[config.mk]
export PLATFORM = ihp-sg13g2
export DESIGN_NAME = req_gnt_arbiter
export DESIGN_NICKNAME = d
export VERILOG_FILES = /design/src/rtl/req_gnt_arb_pkg.sv /design/src/rtl/rr_priority_sel.sv /design/src/rtl/req_gnt_arbiter.sv
export SDC_FILE = /design/constraint.sdc
export NUM_CORES = 1
export LEC_CHECK = 0
export ABC_AREA = 1
export BUFFER_PORTS_ARGS = -buffer_cell sg13g2_buf_4
export CAP_MARGIN = 20
export CORE_MARGIN = 18
export CORE_UTILIZATION = 35
export CTS_CLUSTER_SIZE = 5
export DETAILED_ROUTE_END_ITERATION = 10
export PLACE_DENSITY = 0.56
export SYNTH_ARGS = -nofsm -noshare
export SYNTH_HDL_FRONTEND = slang
export SYNTH_HIERARCHICAL = 1
export SYNTH_SLANG_ARGS = --single-unit
[constraint.sdc]
create_clock -name clk_ip -period 1.4 [get_ports clk_ip]
set_input_delay 0 -clock clk_ip [delete_from_list [all_inputs] [get_ports clk_ip]]
set_output_delay 0 -clock clk_ip [all_outputs]
set_load 0.05 [all_outputs]
[src/rtl/req_gnt_arb_pkg.sv]
// Shared types, limits and helpers for the round-robin req/gnt arbiter.
// Optional assertions in the top are enabled by defining REQ_GNT_ARB_ASSERT_EN.
package req_gnt_arb_pkg;

   typedef enum logic [1:0] {
      IDLE = 2'd0,
      GNT  = 2'd1,
      HOLD = 2'd2
   } arb_state_e;

   localparam int MAX_REQ  = 16;
   localparam int MAX_ID_W = 4;

   // OR-encoder: exact for one-hot input, returns 0 for an all-zero vector.
   function automatic logic [MAX_ID_W-1:0] onehot_to_idx(input logic [MAX_REQ-1:0] oh);
      logic [MAX_ID_W-1:0] idx;
      idx = '0;
      for (int i = 0; i < MAX_REQ; i++) begin
         if (oh[i]) begin
            idx = idx | MAX_ID_W'(i);
         end
      end
      return idx;
   endfunction

endpackage

[src/rtl/rr_priority_sel.sv]
// Combinational round-robin picker: first set candidate at or after ptr+1,
// wrapping modulo NUM_REQ.
module rr_priority_sel
   import req_gnt_arb_pkg::*;
#(
   parameter int NUM_REQ = 4,
   parameter int ID_W    = $clog2(NUM_REQ)
) (
   input  logic [NUM_REQ-1:0] cand,
   input  logic [ID_W-1:0]    ptr,
   output logic               valid,
   output logic [ID_W-1:0]    idx,
   output logic [NUM_REQ-1:0] onehot
);

   logic [ID_W-1:0] pos;

   always_comb begin
      onehot = '0;
      valid  = 1'b0;
      pos    = '0;
      for (int k = 0; k < NUM_REQ; k++) begin
         pos = ID_W'((int'(ptr) + 1 + k) % NUM_REQ);
         if (!valid && cand[pos]) begin
            onehot[pos] = 1'b1;
            valid       = 1'b1;
         end
      end
   end

   assign idx = ID_W'(onehot_to_idx(MAX_REQ'(onehot)));

endmodule

[src/rtl/req_gnt_arbiter.sv]
// Round-robin req/gnt pulse arbiter with a post-grant hold window.
// Define REQ_GNT_ARB_ASSERT_EN to embed protocol and starvation assertions.
module req_gnt_arbiter
   import req_gnt_arb_pkg::*;
#(
   parameter int NUM_REQ  = 4,
   parameter int HOLD_CYC = 1,
   parameter int ID_W     = $clog2(NUM_REQ)
) (
   input  logic               clk_ip,
   input  logic               reset_n_ip,
   input  logic [NUM_REQ-1:0] req_ip,
   output logic [NUM_REQ-1:0] gnt_op,
   output logic [ID_W-1:0]    gnt_id_op,
   output logic               busy_op,
   output logic [NUM_REQ-1:0] pend_op
);

   localparam logic [3:0]      HOLD_M1  = (HOLD_CYC > 0) ? 4'(HOLD_CYC - 1) : 4'd0;
   localparam logic [ID_W-1:0] PTR_INIT = ID_W'(NUM_REQ - 1);

   arb_state_e          state_q, state_d;
   logic [3:0]          cnt_q, cnt_d;
   logic [ID_W-1:0]     ptr_q, ptr_d;
   logic [NUM_REQ-1:0]  pend_q, pend_d;
   logic [NUM_REQ-1:0]  gnt_q, gnt_d;
   logic [ID_W-1:0]     gnt_id_q, gnt_id_d;

   logic [NUM_REQ-1:0]  cand;
   logic                sel_valid;
   logic [ID_W-1:0]     sel_idx;
   logic [NUM_REQ-1:0]  sel_onehot;
   logic                issue;

   // Fresh requests compete only in IDLE; otherwise they wait in pend.
   assign cand = (state_q == IDLE) ? (pend_q | req_ip) : pend_q;

   rr_priority_sel #(
      .NUM_REQ (NUM_REQ),
      .ID_W    (ID_W)
   ) u_sel (
      .cand   (cand),
      .ptr    (ptr_q),
      .valid  (sel_valid),
      .idx    (sel_idx),
      .onehot (sel_onehot)
   );

   always_comb begin
      state_d  = state_q;
      cnt_d    = cnt_q;
      ptr_d    = ptr_q;
      gnt_d    = '0;
      gnt_id_d = gnt_id_q;
      issue    = 1'b0;
      case (state_q)
         IDLE: begin
            if (sel_valid) begin
               issue    = 1'b1;
               gnt_d    = sel_onehot;
               gnt_id_d = sel_idx;
               ptr_d    = sel_idx;
               state_d  = GNT;
            end
         end
         GNT: begin
            if (HOLD_CYC == 0) begin
               state_d = IDLE;
            end else begin
               cnt_d   = HOLD_M1;
               state_d = HOLD;
            end
         end
         HOLD: begin
            if (cnt_q == 4'd0) begin
               state_d = IDLE;
            end else begin
               cnt_d = cnt_q - 4'd1;
            end
         end
         default: state_d = IDLE;
      endcase
      // A request during its own GNT cycle is kept as a new pending entry.
      pend_d = (pend_q | req_ip) & ~(issue ? sel_onehot : '0);
   end

   always_ff @(posedge clk_ip or negedge reset_n_ip) begin
      if (!reset_n_ip) begin
         state_q  <= IDLE;
         cnt_q    <= 4'd0;
         ptr_q    <= PTR_INIT;
         pend_q   <= '0;
         gnt_q    <= '0;
         gnt_id_q <= '0;
      end else begin
         state_q  <= state_d;
         cnt_q    <= cnt_d;
         ptr_q    <= ptr_d;
         pend_q   <= pend_d;
         gnt_q    <= gnt_d;
         gnt_id_q <= gnt_id_d;
      end
   end

   assign gnt_op    = gnt_q;
   assign gnt_id_op = gnt_id_q;
   assign busy_op   = (state_q != IDLE);
   assign pend_op   = pend_q;

`ifdef REQ_GNT_ARB_ASSERT_EN
   localparam int STARVE_CYC = NUM_REQ * (HOLD_CYC + 2);

   a_gnt_onehot: assert property (@(posedge clk_ip) disable iff (!reset_n_ip)
      $onehot0(gnt_op))
      else $display("@%0dns a_gnt_onehot Failed", $time);

   a_gnt_pulse: assert property (@(posedge clk_ip) disable iff (!reset_n_ip)
      (gnt_op != '0) |=> (gnt_op == '0))
      else $display("@%0dns a_gnt_pulse Failed", $time);

   for (genvar i = 0; i < NUM_REQ; i++) begin : g_port_chk
      a_gnt_src: assert property (@(posedge clk_ip) disable iff (!reset_n_ip)
         gnt_op[i] |-> $past(pend_q[i] | req_ip[i]))
         else $display("@%0dns a_gnt_src Failed", $time);

      a_no_starve: assert property (@(posedge clk_ip) disable iff (!reset_n_ip)
         req_ip[i] |-> ##[1:STARVE_CYC] gnt_op[i])
         else $display("@%0dns a_no_starve Failed", $time);
   end
`endif

endmodule
==> results by group <==
Status
  – Run status: finished, violations left
  – Violated checks: negative setup slack

Synth
  – Syn Area/Cell: about 13 µm²
  – Synth area leaders: dfrbpq_1 43%, nand2_1 14%, inv_1 6.6%
  – Cell area after synthesis: ~2100 µm²
  – Synth top area share: a little over two fifths
  – Post-Synthesis Cells: between 150 and 200
  – Mapped Nets: 164
  – Synth area leader: dfrbpq_1
  – Yosys warns: 4
  – Sequential-to-total area share from yosys stat: 42.8%
  – Synth cell types: 21
  – FF+latch count, synth: 18

Setup path
  – Reg2reg end: pend_op[3]
  – Worst path required time: 1.47 ns
  – Crit start category: register
  – Critical Path Sink Type: register
  – Critical path destination: pend_op[3]
  – Flop-to-flop setup slack: -0.08 ns
  – Critical path startpoint: state_q[0]
  – CP Max Fanout: 5
  – Reg2Reg Depth: 14
  – Worst reg2reg startpoint: state_q[0]
  – Arr. time, crit path: roughly 1.5 ns
  – Crit Path Class: register to register

Route
  – Vias per cell: roughly 5.1
  – Initial drt markers: 52
  – DRT Metal2 WL: 2120 µm
  – Remaining DRCs: 0
  – Final wirelength: approximately 3800 µm
  – Via count: approximately 1100
  – Drt pass-1 iters: 4
  – Metal3 routed WL: around 1600 µm
  – Routed WL per cell: between 15 and 20 µm
  – Wire length on Metal4: ~23 µm
  – Antenna Violating Nets Remaining: 0

Clock network
  – Deepest clock path buffer count: 2
  – Root Driver: buf_4
  – CTS tree: built
  – Clock slew at reported path FFs: 0.04 ns
  – Clock Latency Late Sink: 0.18 ns
  – Clk sinks: 18
  – H-tree lvl count: 2
  – CTS buffer count: 5

STA
  – Fin Setup TNS: -0.458 ns
  – Slew headroom: 91.5%
  – Finish-stage setup viols: 12
  – Fin Clk Skew: 0.00384 ns
  – Max-fanout violation count: 0
  – RSZ-0062 raised after global routing: true
  – Max Clock Freq: around 680 MHz
  – Final period util: 105%
  – Final setup margin: -0.0755 ns
  – Worst-Margin Slew: around 0.21 ns
  – Max Slew Vio Count: 0
  – Final Hold Viols: 0
  – Period minus WS final: about 1.5 ns

Global routing
  – Vias in the first global route: between 1000 and 1500
  – Gr usage total: 4.61%
  – Antenna violations before repair: 0
  – First-pass GRT wire length: around 6600 µm
  – Grt ovf: 0
  – Largest net degree at the start of global routing: 9

Placed design
  – Port Buffers: 16
  – RD Place Congestion: about 0.44
  – Post-detail-place hpwl: about 3000 µm

Cells and area
  – Share of layout cells above drive strength 1: a little under a third
  – Total Nets Final: 231
  – Antenna cells: 0
  – Final-layout fill cell count: about 370
  – Layout overhead on the synthesized area: 35.9%

Floorplanning
  – Core Region: 5770 µm²
  – Tap Count: 0
  – # IOs: 17
  – Die width: 113 µm
  – Die area: ~13000 µm²
  – Starting density of the core: between 30% and 40%
  – Row cnt: 20
  – Die height: 113 µm

Pwr
  – Pwr Density: 1100 nW/µm²
  – Tot Pwr: 3090 µW
  – Worst VDD drop: slightly above 8 mV
  – Leakage: slightly below 0.2 µW

Job
  – Max-cap viol count: 0

Min path
  – HP Class: input pin to register
## synthesized netlist by cell type
master	instances
inv_1	25
nor2b_1	3
nand2_1	40
xnor2_1	3
nor4_1	1
inv_2	4
buf_8	1
buf_4	1
nor3_1	2
mux2_1	1
nand4_1	1
nand2_2	9
nor2_1	10
nand3_1	13
a21o_1	2
nor2b_2	5
o21ai_1	7
dfrbpq_1	18
nor2_2	3
nand2b_1	3
a21oi_1	6
## state kept, by name (all words and copies together) (netlist names)
signal     count
state_q        2
gnt_id_op      2
cnt_q          4
pend_op        4
ptr_q          2
gnt_op         4
## how the worst min path moves through the flow
stage                    start         end  slack, ns  cells after the start
floorplan           reset_n_ip    cnt_q[0]        0.1                      0
global placement    reset_n_ip    cnt_q[1]       0.18                      1
global route         req_ip[2]  pend_op[2]       0.01                      3
finish               req_ip[3]  pend_op[3]       0.01                      3
CTS                  req_ip[3]  pend_op[3]      0.003                      3
detailed placement  reset_n_ip    cnt_q[1]       0.19                      1
## where the power goes
group          switching, µW  internal (µW)
sequential              39.5            903
combinational           1040            861
clock                    114            135
## what timing repair did
item,in CTS,in global routing
pin swaps,17,6
setup buffers,7,5
hold buffers,2,0
endpoints found under the setup margin,12,13
gates resized for setup,13,10
hold endpoints to repair,3,0
## critical path, stage by stage, from the launching register on
cell and delay (ns):
dfrbpq_2 0.19, nor2_2 0.09, inv_4 0.05, o21ai_1 0.10, buf_2 0.12, nand2_1 0.07
nand2_1 0.06, mux2_1 0.12, nand3_1 0.13, nor2b_1 0.11, nor2_2 0.08, buf_1 0.08
inv_2 0.03, nor2b_2 0.10, a21oi_1 0.03
## layout by cell type (no fill, tap or decap)
cell type	instances
mux2_1	1
a21oi_1	5
o21ai_1	7
nor2_2	6
nand2b_1	3
nand2_1	32
nor4_1	1
inv_2	6
buf_1	36
nand4_1	1
nor2_1	7
buf_8	2
nand3_1	13
buf_2	6
dlygate4sd3_1	2
nor2b_2	6
inv_1	23
dfrbpq_2	2
a21o_1	2
nor2b_1	2
inv_4	2
nor3_1	2
xnor2_1	3
a21oi_2	1
nand2_2	17
buf_4	21
dfrbpq_1	16
## cells by family after synthesis
family,Yosys count,synth area share [%]
flip-flops,18,42.8
XOR/XNOR,3,2.11
AND/OR/NAND/NOR,90,37.4
AO/OA/AOI/OAI,15,6.96
multiplexers,1,0.881
buffers and inverters,31,9.87
## final cells by class
cell class	instances	area [µm²]	area share (%)
flip-flops and latches	18	885	31.6
multi-input cells	109	1020	36.6
repair buffers	62	628	22.4
clock buffers	5	72.6	2.59
clock inverters	2	10.9	0.389
inverters	29	180	6.42
## metrics by stage
stage	hold WS [ns]	area [µm²]	worst slack, ns	std cells	util, %
finish	0.0105	2800	-0.0755	225	48.5
detailed placement	0.186	2510	-0.143	205	43.6
global placement	0.184	2510	-0.0941	205	43.6
CTS	0.00298	2730	-0.0653	221	47.4
global route	0.0101	2800	-0.204	225	48.5
floorplan	0.0970	2060	0.0148	158	-
## per-layer routing
metal | global-route usage, % | vias to the layer above | share of wire, %
Metal1 | - | 632 | -
Metal2 | 12.1 | 504 | 56
Metal3 | 6.96 | 8 | 43
Metal4 | 0 | 0 | 0.61
Metal5 | 0 | - | 0
Power figures use the tool's default switching activity.
